File: src/rtl/instr_fetch_unit_if.sv
// Bundles the instruction-memory request/response channel, the redirect input and
// the decode-side valid/ready handshake of instr_fetch_unit.
interface instr_fetch_unit_if;
  logic        imem_req;
  logic [31:0] imem_addr;
  logic        imem_gnt;
  logic        imem_rvalid;
  logic [31:0] imem_rdata;
  logic        redirect;
  logic [31:0] redirect_pc;
  logic        instr_valid;
  logic        instr_ready;
  logic [31:0] instr;
  logic [31:0] instr_pc;
  logic [31:0] instr_pc_plus1;

  // The fetch unit drives the memory request and the decode-side payload.
  modport master (
    output imem_req, imem_addr, instr_valid, instr, instr_pc, instr_pc_plus1,
    input  imem_gnt, imem_rvalid, imem_rdata, redirect, redirect_pc, instr_ready
  );

  modport slave (
    input  imem_req, imem_addr, instr_valid, instr, instr_pc, instr_pc_plus1,
    output imem_gnt, imem_rvalid, imem_rdata, redirect, redirect_pc, instr_ready
  );
endinterface

File: src/rtl/instr_fetch_unit.sv
// Decoupled fetch stage: credit-limited pipelined imem requests, prefetch FIFO with PCs,
// redirect flush with in-flight discard. Define IFETCH_BYPASS_EN for empty-FIFO bypass.
module instr_fetch_unit #(
  parameter int unsigned DEPTH    = 4,
  parameter logic [31:0] RESET_PC = 32'h0
) (
  input logic               CLK,
  input logic               RST,
  instr_fetch_unit_if.master bus
);

  localparam int unsigned PW = (DEPTH > 1) ? $clog2(DEPTH) : 1;
  localparam int unsigned CW = PW + 1;

`ifdef IFETCH_BYPASS_EN
  localparam bit BYPASS = 1'b1;
`else
  localparam bit BYPASS = 1'b0;
`endif

  typedef logic [CW-1:0] cnt_t;
  typedef logic [PW-1:0] ptr_t;

  logic [31:0] fpc;
  logic [31:0] rpc;
  cnt_t        occ;
  cnt_t        outstanding;
  cnt_t        discard;
  ptr_t        wr_ptr;
  ptr_t        rd_ptr;
  logic [31:0] mem_data [DEPTH];
  logic [31:0] mem_pc   [DEPTH];

  logic [CW:0] committed;
  logic        credit_ok;
  logic        req;
  logic        accept;
  logic        keep;
  logic        fifo_empty;
  logic        bypass;
  logic        push;
  logic        pop;
  logic        valid;
  logic [31:0] out_instr;
  logic [31:0] out_pc;

  // NOTE: every signal in a combinational block gets a default first, so no path
  // through the block can leave it unassigned and infer a latch.
  always_comb begin
    committed  = (CW+1)'(occ) + (CW+1)'(outstanding);
    credit_ok  = committed < (CW+1)'(DEPTH);
    req        = RST & ~bus.redirect & credit_ok;
    accept     = req & bus.imem_gnt;
    keep       = bus.imem_rvalid & (discard == '0) & ~bus.redirect;
    fifo_empty = (occ == '0);
    bypass     = BYPASS & keep & fifo_empty;
    valid      = ~fifo_empty | bypass;
    pop        = ~fifo_empty & bus.instr_ready & ~bus.redirect;
    // A bypassed word that decode takes this cycle never enters the FIFO.
    push       = keep & ~(bypass & bus.instr_ready);

    out_instr = '0;
    out_pc    = '0;
    if (bypass) begin
      out_instr = bus.imem_rdata;
      out_pc    = rpc;
    end else if (!fifo_empty) begin
      out_instr = mem_data[rd_ptr];
      out_pc    = mem_pc[rd_ptr];
    end
  end

  always_comb begin
    bus.imem_req       = req;
    bus.imem_addr      = fpc;
    bus.instr_valid    = valid;
    bus.instr          = out_instr;
    bus.instr_pc       = out_pc;
    bus.instr_pc_plus1 = valid ? out_pc + 32'd1 : 32'd0;
  end

  // NOTE: state registers use non-blocking assignments so every update in this block
  // sees the pre-edge values regardless of statement order.
  always_ff @(posedge CLK or negedge RST) begin
    if (!RST) begin
      fpc         <= RESET_PC;
      rpc         <= RESET_PC;
      occ         <= '0;
      outstanding <= '0;
      discard     <= '0;
      wr_ptr      <= '0;
      rd_ptr      <= '0;
    end else if (bus.redirect) begin
      // Everything still in flight becomes garbage; the response arriving now is one of them.
      fpc         <= bus.redirect_pc;
      rpc         <= bus.redirect_pc;
      occ         <= '0;
      rd_ptr      <= wr_ptr;
      outstanding <= outstanding - CW'(bus.imem_rvalid);
      discard     <= discard + outstanding - CW'(bus.imem_rvalid);
    end else begin
      if (accept) fpc <= fpc + 32'd1;
      if (keep)   rpc <= rpc + 32'd1;
      outstanding <= outstanding + CW'(accept) - CW'(bus.imem_rvalid);
      if (bus.imem_rvalid && discard != '0) discard <= discard - CW'(1);
      if (push) wr_ptr <= wr_ptr + PW'(1);
      if (pop)  rd_ptr <= rd_ptr + PW'(1);
      occ <= occ + CW'(push) - CW'(pop);
    end
  end

  // NOTE: the storage array has no reset; occ gates every read, so stale contents are
  // never observable and the array can map onto plain flops or a register file.
  always_ff @(posedge CLK) begin
    if (push && !bus.redirect) begin
      mem_data[wr_ptr] <= bus.imem_rdata;
      mem_pc[wr_ptr]   <= rpc;
    end
  end

endmodule

File: src/flat_wrapper.sv
// flat-port wrapper written by rule: the top's interface ports become plain ports
module instr_fetch_unit_flat 
#(
  parameter int unsigned DEPTH    = 4,
  parameter logic [31:0] RESET_PC = 32'h0
)
  (CLK, RST, bus_imem_req, bus_imem_addr, bus_instr_valid, bus_instr, bus_instr_pc, bus_instr_pc_plus1, bus_imem_gnt, bus_imem_rvalid, bus_imem_rdata, bus_redirect, bus_redirect_pc, bus_instr_ready);
  instr_fetch_unit_if bus_i ();
  input logic CLK;
  input logic RST;
  output wire logic [$bits(bus_i.imem_req)-1:0] bus_imem_req;
  output wire logic [$bits(bus_i.imem_addr)-1:0] bus_imem_addr;
  output wire logic [$bits(bus_i.instr_valid)-1:0] bus_instr_valid;
  output wire logic [$bits(bus_i.instr)-1:0] bus_instr;
  output wire logic [$bits(bus_i.instr_pc)-1:0] bus_instr_pc;
  output wire logic [$bits(bus_i.instr_pc_plus1)-1:0] bus_instr_pc_plus1;
  input wire logic [$bits(bus_i.imem_gnt)-1:0] bus_imem_gnt;
  input wire logic [$bits(bus_i.imem_rvalid)-1:0] bus_imem_rvalid;
  input wire logic [$bits(bus_i.imem_rdata)-1:0] bus_imem_rdata;
  input wire logic [$bits(bus_i.redirect)-1:0] bus_redirect;
  input wire logic [$bits(bus_i.redirect_pc)-1:0] bus_redirect_pc;
  input wire logic [$bits(bus_i.instr_ready)-1:0] bus_instr_ready;
  assign bus_imem_req = bus_i.imem_req;
  assign bus_imem_addr = bus_i.imem_addr;
  assign bus_instr_valid = bus_i.instr_valid;
  assign bus_instr = bus_i.instr;
  assign bus_instr_pc = bus_i.instr_pc;
  assign bus_instr_pc_plus1 = bus_i.instr_pc_plus1;
  assign bus_i.imem_gnt = bus_imem_gnt;
  assign bus_i.imem_rvalid = bus_imem_rvalid;
  assign bus_i.imem_rdata = bus_imem_rdata;
  assign bus_i.redirect = bus_redirect;
  assign bus_i.redirect_pc = bus_redirect_pc;
  assign bus_i.instr_ready = bus_instr_ready;
  instr_fetch_unit #(.DEPTH(DEPTH), .RESET_PC(RESET_PC)) u_core (.CLK(CLK), .RST(RST), .bus(bus_i));
endmodule
File: config.mk
export PLATFORM = ihp-sg13g2
export DESIGN_NAME = instr_fetch_unit_flat
export DESIGN_NICKNAME = d
export VERILOG_FILES = /design/src/rtl/instr_fetch_unit_if.sv /design/src/rtl/instr_fetch_unit.sv /design/src/flat_wrapper.sv
export SDC_FILE = /design/constraint.sdc
export NUM_CORES = 1
export LEC_CHECK = 0
export ABC_AREA = 1
export ABC_CLOCK_PERIOD_IN_PS = 7200
export BUFFER_PORTS_ARGS = -buffer_cell sg13g2_buf_2
export CAP_MARGIN = 20
export CORE_MARGIN = 20
export CORE_UTILIZATION = 64
export CTS_BUF_LIST = sg13g2_buf_8
export CTS_CLUSTER_DIAMETER = 50
export DETAILED_ROUTE_END_ITERATION = 6
export GPL_ROUTABILITY_DRIVEN = 0
export PLACE_DENSITY_LB_ADDON = 0.25
export SYNTH_ARGS = -nofsm -noshare
export SYNTH_HDL_FRONTEND = slang
export SYNTH_SLANG_ARGS = --single-unit
File: constraint.sdc
create_clock -name CLK -period 7.2 [get_ports CLK]
set_input_delay 0.36 -clock CLK [delete_from_list [all_inputs] [get_ports CLK]]
set_output_delay 0.36 -clock CLK [all_outputs]
set_load 0.05 [all_outputs]
==> results.yml, run 1 <==
routing:
  finalWirelength_um: 60500
  viasPerCell: 5.79
  metal4WireLength_um: 3580
  metal2_length_um: 30900
  drc_errors: 0
  num_vias: 15091
  initialDrtViolationCount: 888
  drtAntennaViolNets: 0
  wl_metal3_um: 25900
  post_drt_wl_per_cell_um: 23.2
  drt-pass1-iter-count: 5
grt:
  use_metal3: 0.177
  grt_pass1_wl_um: 95400
  grt_use_metal4: 0.0103
  grt_use_metal2: 0.284
  grt_start_max_net_pins: 9
  overflow: 0
  grt_usage: 0.115
  antenna_found_initial: 0
  grt_busiest_layer: "Metal2"
  grt_pass1_vias: 14975
cells_and_area:
  fin_util: 0.764
  layout-drive-gt1-share: 0.115
  final_area_um2: 36000
  antennaDiodeCount: 0
  area_delta_synth_final_pct: 17.0
  nNetsFinal: 2652
  fin_cells: 2606
setup_path:
  cp-start-kind: "flip-flop"
  critPathCaptureType: "primary output"
  cp_max_fo: 8
  crit_family: "simple AND/OR/NAND/NOR gates"
  cp_data_arrival_time_ps: 3830
  cp_num_buf_inv: 3
  cpMaxStageDelayCell: "dfrbpq_1"
  cp_cell_sequence: "buf_1 -> buf_1 -> nand2_1 -> o21ai_1 -> a21oi_1 -> nor3_2 -> nand4_1 -> nor3_2 -> nand4_1 -> nor3_1 -> nand4_1 -> nor3_1 -> nand3_1 -> nor3_2 -> nand3_1 -> nor3_2 -> nand2_1 -> nand2_1 -> nand2_1 -> buf_2"
  critPathRequiredTime_ps: 6840
  slowest_delay_ps: 260
  crit_type: "flip-flop to primary output"
synth:
  synth_area_leader_cell: "dfrbpq_1"
  avgSynthCellArea_um2: 15.1
  netlist_top_cells_area: "dfrbpq_1 (53%), o21ai_1 (12%), nand2_1 (8.9%)"
  ys_warn_count: 1
  syn_area_um2: 30800
  synth.yosys.seq_area_share: 0.530
  ys_seq_elements: 333
  synthesis.instances: 2041
  ys_types: 33
  netlist.area_leader.share: 0.530
clocking:
  cts_tree: "done"
  clk_pin_slew_ps: 30
  clock_path_buffers: 3
  clock_sinks: 333
  post_cts_resized: 0
  cts_buffers: 56
  cts-root-buf: "buf_8"
  hold_buffers: 0
  clock_latency_ps: 290
  cts_setup_buffers: 0
  h-tree-depth: 3
sta:
  hold_viol_final: 0
  tns_ps: 0
  maxSlewHeadroom: 0.871
  rsz0062_at_grt: "false"
  max_freq_mhz: 238
  finalCritPeriodShare: 0.582
  final.setup_skew_ps: 8.96
  finalSetupViolations: 0
  worstMarginPinSlew_ps: 324
  fin_crit_ps: 4190
  report.final.slew_viol_count: 0
  drv_fanout: 0
power:
  switchingPower_mw: 2.22
  switching_share: 0.320
  power_leakage_nw: 911
  peakVddDrop_uv: 4480
  p_int_mw: 4.73
  p_seq_frac: 0.525
  powerDensity_nw_per_um2: 193
  p_clk_frac: 0.159
  share_comb_of_total_power: 0.315
floorplanning:
  io_pins: 200
  start_util: 0.653
  die_h_um: 259
  core_um2: 47200
  die_area_um2: 67200
  die_w_um: 259
  n_tap_cell: 0
  placement_rows: 57
place:
  io_buffer_count: 199
  place_inst: 2524
  place_area_um2: 34400
  dpl.hpwl_um: 47600
job:
  drv_cap: 0
worst_hold_path:
  worstHoldPathType: "input port to flip-flop"
status:
  status: "completed"
==> sequential cells by signal (all words and copies together), names as in the netlist <==
signal and count:
u_core.bus.imem_addr 32, u_core.discard 3, u_core.mem_data 128, u_core.mem_pc 128
u_core.occ 3, u_core.outstanding 3, u_core.rd_ptr 2, u_core.rpc 32
u_core.wr_ptr 2
==> cell usage in the layout, fill, tap and decap left out, types with 48 or more instances in the layout <==
master    netlist  final
o21ai_1       392    392
tiehi           1    256
buf_2           8    199
a22oi_1        48     48
buf_8           8     61
buf_1         136    189
inv_1         199    212
nor2_1         62     62
nand2_1       377    377
dfrbpq_1      333    333
nand3_1        88     88
a21oi_1       159    159
nand2b_1       90     90
==> cell families (layout without fill, tap and decap cells) <==
group	count (synthesis)	after routing	synth area share
AOI/OAI and AO/OA	604	604	0.182
other	1	256	0.000236
buffers and inverters	366	676	0.0813
DFF	333	333	0.530
and+or+nand+nor	677	677	0.179
xor gates and xnor gates	60	60	0.0283
==> Yosys cell counts (all sizes together) <==
| cell type | number |
|---|---|
| nand4 | 13 |
| a22oi | 48 |
| nor2b | 2 |
| xnor2 | 41 |
| nand3 | 88 |
| xor2 | 19 |
| or2 | 2 |
| dfrbpq | 333 |
| nand2 | 381 |
| tiehi | 1 |
| a21oi | 160 |
| o21ai | 392 |
| nor4 | 1 |
| nor3 | 20 |
| nor2 | 68 |
| a221oi | 2 |
| and2 | 4 |
| and3 | 1 |
| buf | 160 |
| a21o | 2 |
| nand2b | 91 |
| nand3b | 6 |
| inv | 206 |
==> cell type report <==
class / count / area, µm²
Inverter: 206 / 1140
Timing Repair Buffer: 388 / 3180
Multi-Input combinational cell: 1341 / 12000
Tie cell: 256 / 1860
Clock buffer: 61 / 1440
Sequential cell: 333 / 16300
Clock inverter: 21 / 132
Fill cell: 2047 / 11100
==> per-layer routing <==
layer / part of all wire / vias to the layer above
Metal1: - / 7799
Metal2: 0.51 / 6821
Metal3: 0.43 / 471
Metal4: 0.059 / 0
Metal5: 0 / -
==> path summary, 6_finish.rpt <==
path | start | to | slack (ps) | cells past startpoint
setup / recovery | u_core.rd_ptr[0] | bus_instr_pc_plus1[31] | 3010 | 20
hold / removal | bus_redirect_pc[10] | u_core.rpc[10] | 250 | 3
setup reg to reg | u_core.rpc[2] | u_core.rpc[31] | 3840 | 16
hold reg to reg | u_core.mem_data[0][24] | u_core.mem_data[0][24] | 290 | 2
max in group asynchronous | RST | u_core.bus.imem_addr[5] | 5760 | 6
min in group asynchronous | RST | u_core.rpc[23] | 340 | 1
==> metrics by stage <==
stage	setup slack, ps	total power [mW]	hold slack [ps]
final	3010	6.96	250
after global placement	3600	5.77	274
after CTS	3040	6.96	225
after detailed placement	3370	5.85	279
after floorplan	3930	5.22	266
after global routing	2600	7.28	221
==> power groups by stage <==
stage	logic, mW	clock network, mW	registers (mW)
floorplan	1.59	0	3.63
detailed placement	2.17	0	3.68
global route	2.40	1.18	3.70
finish	2.19	1.11	3.65
CTS	2.19	1.11	3.65
global placement	2.11	0	3.65
==> worst reg2reg max path: stages, from the launching register on <==
cell and delay (ps):
dfrbpq_1 200, inv_1 130, nor3_1 220, nand4_1 180, nor3_1 190, nand4_1 260, nor3_1 250, nand4_1 310
nor3_2 190, nand4_1 290, nor3_2 210, nand4_1 300, nor3_1 230, nand3_1 130, nand2_1 60, nand2_1 50
nand3_1 40
(Power assumes the default switching activity.)
==> run 2, diff against run 1 <==
--- a/config.mk
+++ b/config.mk
@@ -5,12 +5,12 @@
 export SDC_FILE = /design/constraint.sdc
 export NUM_CORES = 1
 export LEC_CHECK = 0
-export ABC_AREA = 1
-export ABC_CLOCK_PERIOD_IN_PS = 7200
+export ABC_AREA = 0
+export ABC_CLOCK_PERIOD_IN_PS = 4300
 export BUFFER_PORTS_ARGS = -buffer_cell sg13g2_buf_2
 export CAP_MARGIN = 20
 export CORE_MARGIN = 20
-export CORE_UTILIZATION = 64
+export CORE_UTILIZATION = 60
 export CTS_BUF_LIST = sg13g2_buf_8
 export CTS_CLUSTER_DIAMETER = 50
 export DETAILED_ROUTE_END_ITERATION = 6
==> constraint.sdc (replaced) <==
create_clock -name CLK -period 4.3 [get_ports CLK]
set_input_delay 0.215 -clock CLK [delete_from_list [all_inputs] [get_ports CLK]]
set_output_delay 0.215 -clock CLK [all_outputs]
set_load 0.05 [all_outputs]
==> run 2 against run 1 <==
Worst setup slack lost 1900 ps. Clock power grew 93%. Wire length shrank 5.3%. Sequential share of layout area is essentially flat. Combinational power grew 46%. Register-to-register slack lost 1900 ps. Die area grew 7.9%. Cell area is essentially flat. Via count shrank 23%. Synthesized cell count shrank 29%. Synthesized area grew 2.5%. Largest power group unchanged. Highest routed layer unchanged.
==> results.yml, run 2 <==
setup_path:
  critPathRequiredTime_ps: 4090
  crit_type: "flip-flop to primary output"
  rrSetupSlack_ps: 1980
  cp_data_arrival_time_ps: 2950
  cpMaxStageDelayCell: "buf_1"
  slowest_delay_ps: 370
  cp_max_fo: 8
  critPathCaptureType: "primary output"
  crit_family: "buffers and inverters"
  critPathMostFrequentCell: "buf_1"
  cp_num_buf_inv: 5
  cp-start-kind: "flip-flop"
  cp_cell_sequence: "buf_1 -> buf_1 -> buf_1 -> buf_1 -> mux4_1 -> and4_1 -> and4_1 -> nand3_1 -> mux2_1 -> buf_2"
sta:
  timing.final.ws_setup_ps: 1140
  hold_slack_ps: 96.5
  maxSlewHeadroom: 0.677
  rsz0062_at_grt: "false"
  tns_ps: 0
  finalCritPeriodShare: 0.735
  max_freq_mhz: 316
  hold_viol_final: 0
  fin_crit_ps: 3160
  drv_fanout: 0
  final.setup_skew_ps: 11.6
  finalSetupViolations: 0
  worstMarginPinSlew_ps: 810
  report.final.slew_viol_count: 0
floorplanning:
  core_um2: 51100
  start_util: 0.618
  placement_rows: 59
  io_pins: 200
  die_w_um: 269
  n_tap_cell: 0
  die_h_um: 269
  die_area_um2: 72500
synth:
  ys_seq_elements: 333
  netlist_top_cells_area: "dfrbpq_1 (52%), mux2_1 (15%), mux4_1 (8.0%)"
  synthesis.instances: 1454
  ys_warn_count: 1
  ys_types: 39
  avgSynthCellArea_um2: 21.7
  synth_area_leader_cell: "dfrbpq_1"
  yosysMostFrequentCell: "dfrbpq_1"
  synth.yosys.seq_area_share: 0.517
  synth_common_cells: "dfrbpq_1 (333), mux2_1 (257), nand2_1 (97), o21ai_1 (83), buf_1 (80)"
  syn_area_um2: 31600
  netlist.area_leader.share: 0.517
  ys.flop_type: "dfrbpq_1"
routing:
  drc_errors: 0
  metal4WireLength_um: 809
  drt-pass1-iter-count: 4
  initialDrtViolationCount: 498
  viasPerCell: 5.94
  finalWirelength_um: 57300
  num_vias: 11619
  dr.max_layer_used: "Metal4"
  metal2_length_um: 30000
  drtAntennaViolNets: 0
  wl_metal3_um: 26500
  post_drt_wl_per_cell_um: 29.3
cells_and_area:
  nNetsFinal: 1995
  top_regs: "u_core.mem_data: 128 flops, u_core.mem_pc: 128 flops"
  final_common_cell: "dfrbpq_1"
  area_delta_synth_final_pct: 14.2
  layout-drive-gt1-share: 0.154
  final_cell_mix: "dfrbpq_1 (333), mux2_1 (257), tiehi (256), buf_2 (199), buf_1 (120)"
  antennaDiodeCount: 0
clocking:
  cts_buffers: 60
  cts_setup_buffers: 0
  hold_buffers: 0
  clock_latency_ps: 300
  clock_sinks: 333
  post_cts_resized: 0
  cts-root-buf: "buf_8"
  clock_path_buffers: 3
  cts_tree: "done"
  clk_pin_slew_ps: 30
  h-tree-depth: 3
grt:
  antenna_found_initial: 0
  grt_usage: 0.102
  overflow: 0
  grt_start_max_net_pins: 9
  grt_pass1_wl_um: 88400
  grt_pass1_vias: 12471
place:
  dpl.hpwl_um: 45100
  io_buffer_count: 199
  place_ws_ps: 1430
power:
  peakVddDrop_uv: 4490
  power_leakage_nw: 1180
  powerDensity_nw_per_um2: 323
worst_hold_path:
  worstHoldPathType: "input port to flip-flop"
status:
  status: "completed"
job:
  drv_cap: 0
run 2: kinds of logic (layout without fill, tap and decap cells):
group / count (synthesis) / count (layout) / share of synthesized area
other: 1 / 256 / 0.000230
buffers and inverters: 211 / 459 / 0.0697
and+or+nand+nor: 380 / 380 / 0.110
AOI/OAI and AO/OA: 126 / 126 / 0.0381
xor gates and xnor gates: 76 / 76 / 0.0350
DFF: 333 / 333 / 0.517
muxes: 327 / 327 / 0.230
run 2: stage by stage:
step | utilization | cell area [µm²] | cells | total power, mW
floorplan | - | 33400 | 1709 | 8.89
global placement | 0.669 | 34100 | 1863 | 9.44
detailed placement | 0.669 | 34100 | 1863 | 9.55
CTS | 0.706 | 36000 | 1957 | 11.7
global route | 0.706 | 36000 | 1957 | 12.1
finish | 0.706 | 36000 | 1957 | 11.6
run 2: power breakdown:
group	switching (mW)	internal, mW
clock	0.860	1.27
combinational	1.52	1.67
sequential	0.530	5.79
total	2.91	8.74
run 2: layer usage:
layer   up-vias  global-route usage
Metal1     6123                   -
Metal2     5332               0.245
Metal3      164               0.172
Metal4        0            0.000594
Metal5        -                   0
run 2: worst reg2reg max path, stage by stage (launching register included):
cell and delay (ps):
dfrbpq_1 250, nor2_2 140, nand2_2 120, nor4_1 640
buf_1 330, buf_1 250, buf_1 240, mux2_1 220
run 2: cell type report:
| class | instances | area [µm²] |
|---|---|---|
| Sequential cell | 333 | 16300 |
| Multi-Input combinational cell | 909 | 13000 |
| Inverter | 46 | 265 |
| Clock inverter | 21 | 167 |
| Fill cell | 2215 | 15000 |
| Tie cell | 256 | 1860 |
| Clock buffer | 73 | 1720 |
| Timing Repair Buffer | 319 | 2680 |
run 2: final timing paths:
check,endpoint,cells past startpoint,startpoint
min in group asynchronous,u_core.discard[0],1,RST
hold reg to reg,u_core.mem_pc[3][26],2,u_core.mem_pc[3][26]
setup reg to reg,u_core.mem_data[0][23],7,u_core.discard[1]
max in group asynchronous,u_core.bus.imem_addr[26],4,RST
setup / recovery,bus_instr_pc_plus1[29],10,u_core.rd_ptr[0]
hold / removal,u_core.rpc[0],3,bus_redirect_pc[0]
==> run 3, diff against run 2 <==
--- a/config.mk
+++ b/config.mk
@@ -6,11 +6,11 @@
 export NUM_CORES = 1
 export LEC_CHECK = 0
 export ABC_AREA = 0
-export ABC_CLOCK_PERIOD_IN_PS = 4300
+export ABC_CLOCK_PERIOD_IN_PS = 2900
 export BUFFER_PORTS_ARGS = -buffer_cell sg13g2_buf_2
 export CAP_MARGIN = 20
 export CORE_MARGIN = 20
-export CORE_UTILIZATION = 60
+export CORE_UTILIZATION = 54
 export CTS_BUF_LIST = sg13g2_buf_8
 export CTS_CLUSTER_DIAMETER = 50
 export DETAILED_ROUTE_END_ITERATION = 6
==> constraint.sdc (replaced) <==
create_clock -name CLK -period 2.9 [get_ports CLK]
set_input_delay 0.145 -clock CLK [delete_from_list [all_inputs] [get_ports CLK]]
set_output_delay 0.145 -clock CLK [all_outputs]
set_load 0.05 [all_outputs]
==> run 3 against run 2 <==
Worst setup slack lost 870 ps. Final cell count grew 0.36%. Largest cell class unchanged. Global-route usage shrank 0.96 points. Wire length shrank 0.17%. Clock-buffer cell count shrank 1. First-iteration DRC count shrank 18%. Sequential share of layout area shrank 0.073 points. Hold slack lost 67 ps. Critical path type unchanged. Non-clock buffer count grew 6.
==> results.yml, run 3 (synthesis gave the netlist of run 2 again) <==
status:
  status: "completed"
grt:
  grt_start_max_net_pins: 9
  grt_pass1_wl_um: 88300
  grt_pass1_vias: 12444
  grt_usage: 0.0928
  overflow: 0
  antenna_found_initial: 0
routing:
  drt-pass1-iter-count: 4
  drc_errors: 0
  num_vias: 11577
  post_drt_wl_per_cell_um: 29.1
  finalWirelength_um: 57200
  initialDrtViolationCount: 409
  drtAntennaViolNets: 0
  viasPerCell: 5.89
place:
  dpl.hpwl_um: 44900
  io_buffer_count: 199
clocking:
  cts_tree: "done"
  cts-root-buf: "buf_8"
  clock_sinks: 333
  hold_buffers: 0
  clk_pin_slew_ps: 30
  clock_latency_ps: 300
  cts_buffers: 59
  clock_path_buffers: 3
  cts_setup_buffers: 0
  h-tree-depth: 3
job:
  drv_cap: 0
setup_path:
  cp_cell_sequence: "buf_2 -> buf_1 -> nor2b_1 -> a22oi_1 -> a221oi_1 -> buf_1 -> and4_1 -> nand4_1 -> mux2_1 -> buf_2"
  critPathRequiredTime_ps: 2760
  cpMaxStageDelayCell: "dfrbpq_1"
  cp_data_arrival_time_ps: 2480
  crit_type: "flip-flop to primary output"
  cp-start-kind: "flip-flop"
  cp_num_buf_inv: 4
  slowest_delay_ps: 340
  crit_family: "buffers and inverters"
  cp.depth: 10
  r2r_cells: 8
  critPathCaptureType: "primary output"
  cp_max_fo: 8
cells_and_area:
  nNetsFinal: 2000
  top_regs: "u_core.mem_data: 128 flops, u_core.mem_pc: 128 flops"
  area_delta_synth_final_pct: 14.4
  final_cell_mix: "dfrbpq_1 (333), mux2_1 (257), tiehi (256), buf_2 (212), buf_1 (112)"
  antennaDiodeCount: 0
  final_common_cell: "dfrbpq_1"
  layout-drive-gt1-share: 0.159
sta:
  rsz0062_at_grt: "false"
  finalCritPeriodShare: 0.906
  tns_ps: 0
  worstMarginPinSlew_ps: 659
  hold_viol_final: 0
  drv_fanout: 0
  finalSetupViolations: 0
  report.final.slew_viol_count: 0
  final.setup_skew_ps: 6.89
  max_freq_mhz: 381
  maxSlewHeadroom: 0.737
  fin_crit_ps: 2630
power:
  power_leakage_nw: 1570
  power.total_mw: 17.2
  peakVddDrop_uv: 12000
  powerDensity_nw_per_um2: 478
worst_hold_path:
  holdPathStages: 3
  worstHoldPathType: "input port to flip-flop"
floorplanning:
  io_pins: 200
  die_h_um: 282
  die_w_um: 282
  core_um2: 57500
  die_area_um2: 79400
  n_tap_cell: 0
  start_util: 0.549
  placement_rows: 63
==> run 3: cell count changes in the layout (fill, tap and decap cells not counted) <==
cell	previous run	this run
inv_8	2	1
inv_1	54	57
buf_1	120	112
buf_2	199	212
==> run 3: power by group <==
group,switching (mW),internal [mW]
sequential,0.787,8.59
clock,1.27,1.86
combinational,2.26,2.48
==> run 3: routing by layer <==
| metal | routed length, µm | global-route usage | vias to the layer above | part of all wire |
|---|---|---|---|---|
| Metal5 | 4 | 0 | - | 0.000070 |
| Metal4 | 719 | 0 | 2 | 0.013 |
| Metal3 | 27100 | 0.160 | 124 | 0.47 |
| Metal2 | 29400 | 0.217 | 5317 | 0.51 |
| Metal1 | - | - | 6134 | - |
==> run 3: final timing paths <==
kind | start | slack, ps | to
worst max register to register | u_core.discard[1] | 800 | u_core.mem_pc[1][9]
worst min register to register | u_core.mem_pc[2][11] | 290 | u_core.mem_pc[2][11]
min in group asynchronous | RST | 100 | u_core.bus.imem_addr[7]
max in group asynchronous | RST | 1860 | u_core.wr_ptr[0]
worst max-delay path | u_core.rd_ptr[0] | 270 | bus_instr_pc_plus1[25]
worst min-delay path | bus_redirect_pc[14] | 30 | u_core.bus.imem_addr[14]
==> run 3: area by class of cell <==
type,instances,area (µm²)
fillers,2760,21400
flip-flops and latches,333,16300
multi-input cells,909,13000
repair buffers,325,2760
tie cells,256,1860
clock buffers,72,1700
inverters,46,265
clock inverters,23,165
==> run 3: timing repair <==
action,in CTS,in global routing
hold endpoints to repair,0,0
endpoints found under the setup margin,0,10
resized for setup,0,2
==> run 3: stage by stage <==
| stage | area, µm² | hold WS, ps | setup slack (ps) | std cells | utilization |
|---|---|---|---|---|---|
| after floorplan | 33400 | 241 | 950 | 1709 | - |
| after global placement | 34200 | 272 | 466 | 1869 | 0.595 |
| after detailed placement | 34200 | 281 | 460 | 1869 | 0.595 |
| after CTS | 36100 | 2.39 | 125 | 1964 | 0.628 |
| after global routing | 36100 | 1.63 | 38.9 | 1964 | 0.628 |
| final | 36100 | 29.7 | 272 | 1964 | 0.628 |
==> run 3: worst min-delay path: stages <==
cell and delay, ps:
buf_2 60, nand2_1 40, o21ai_1 40
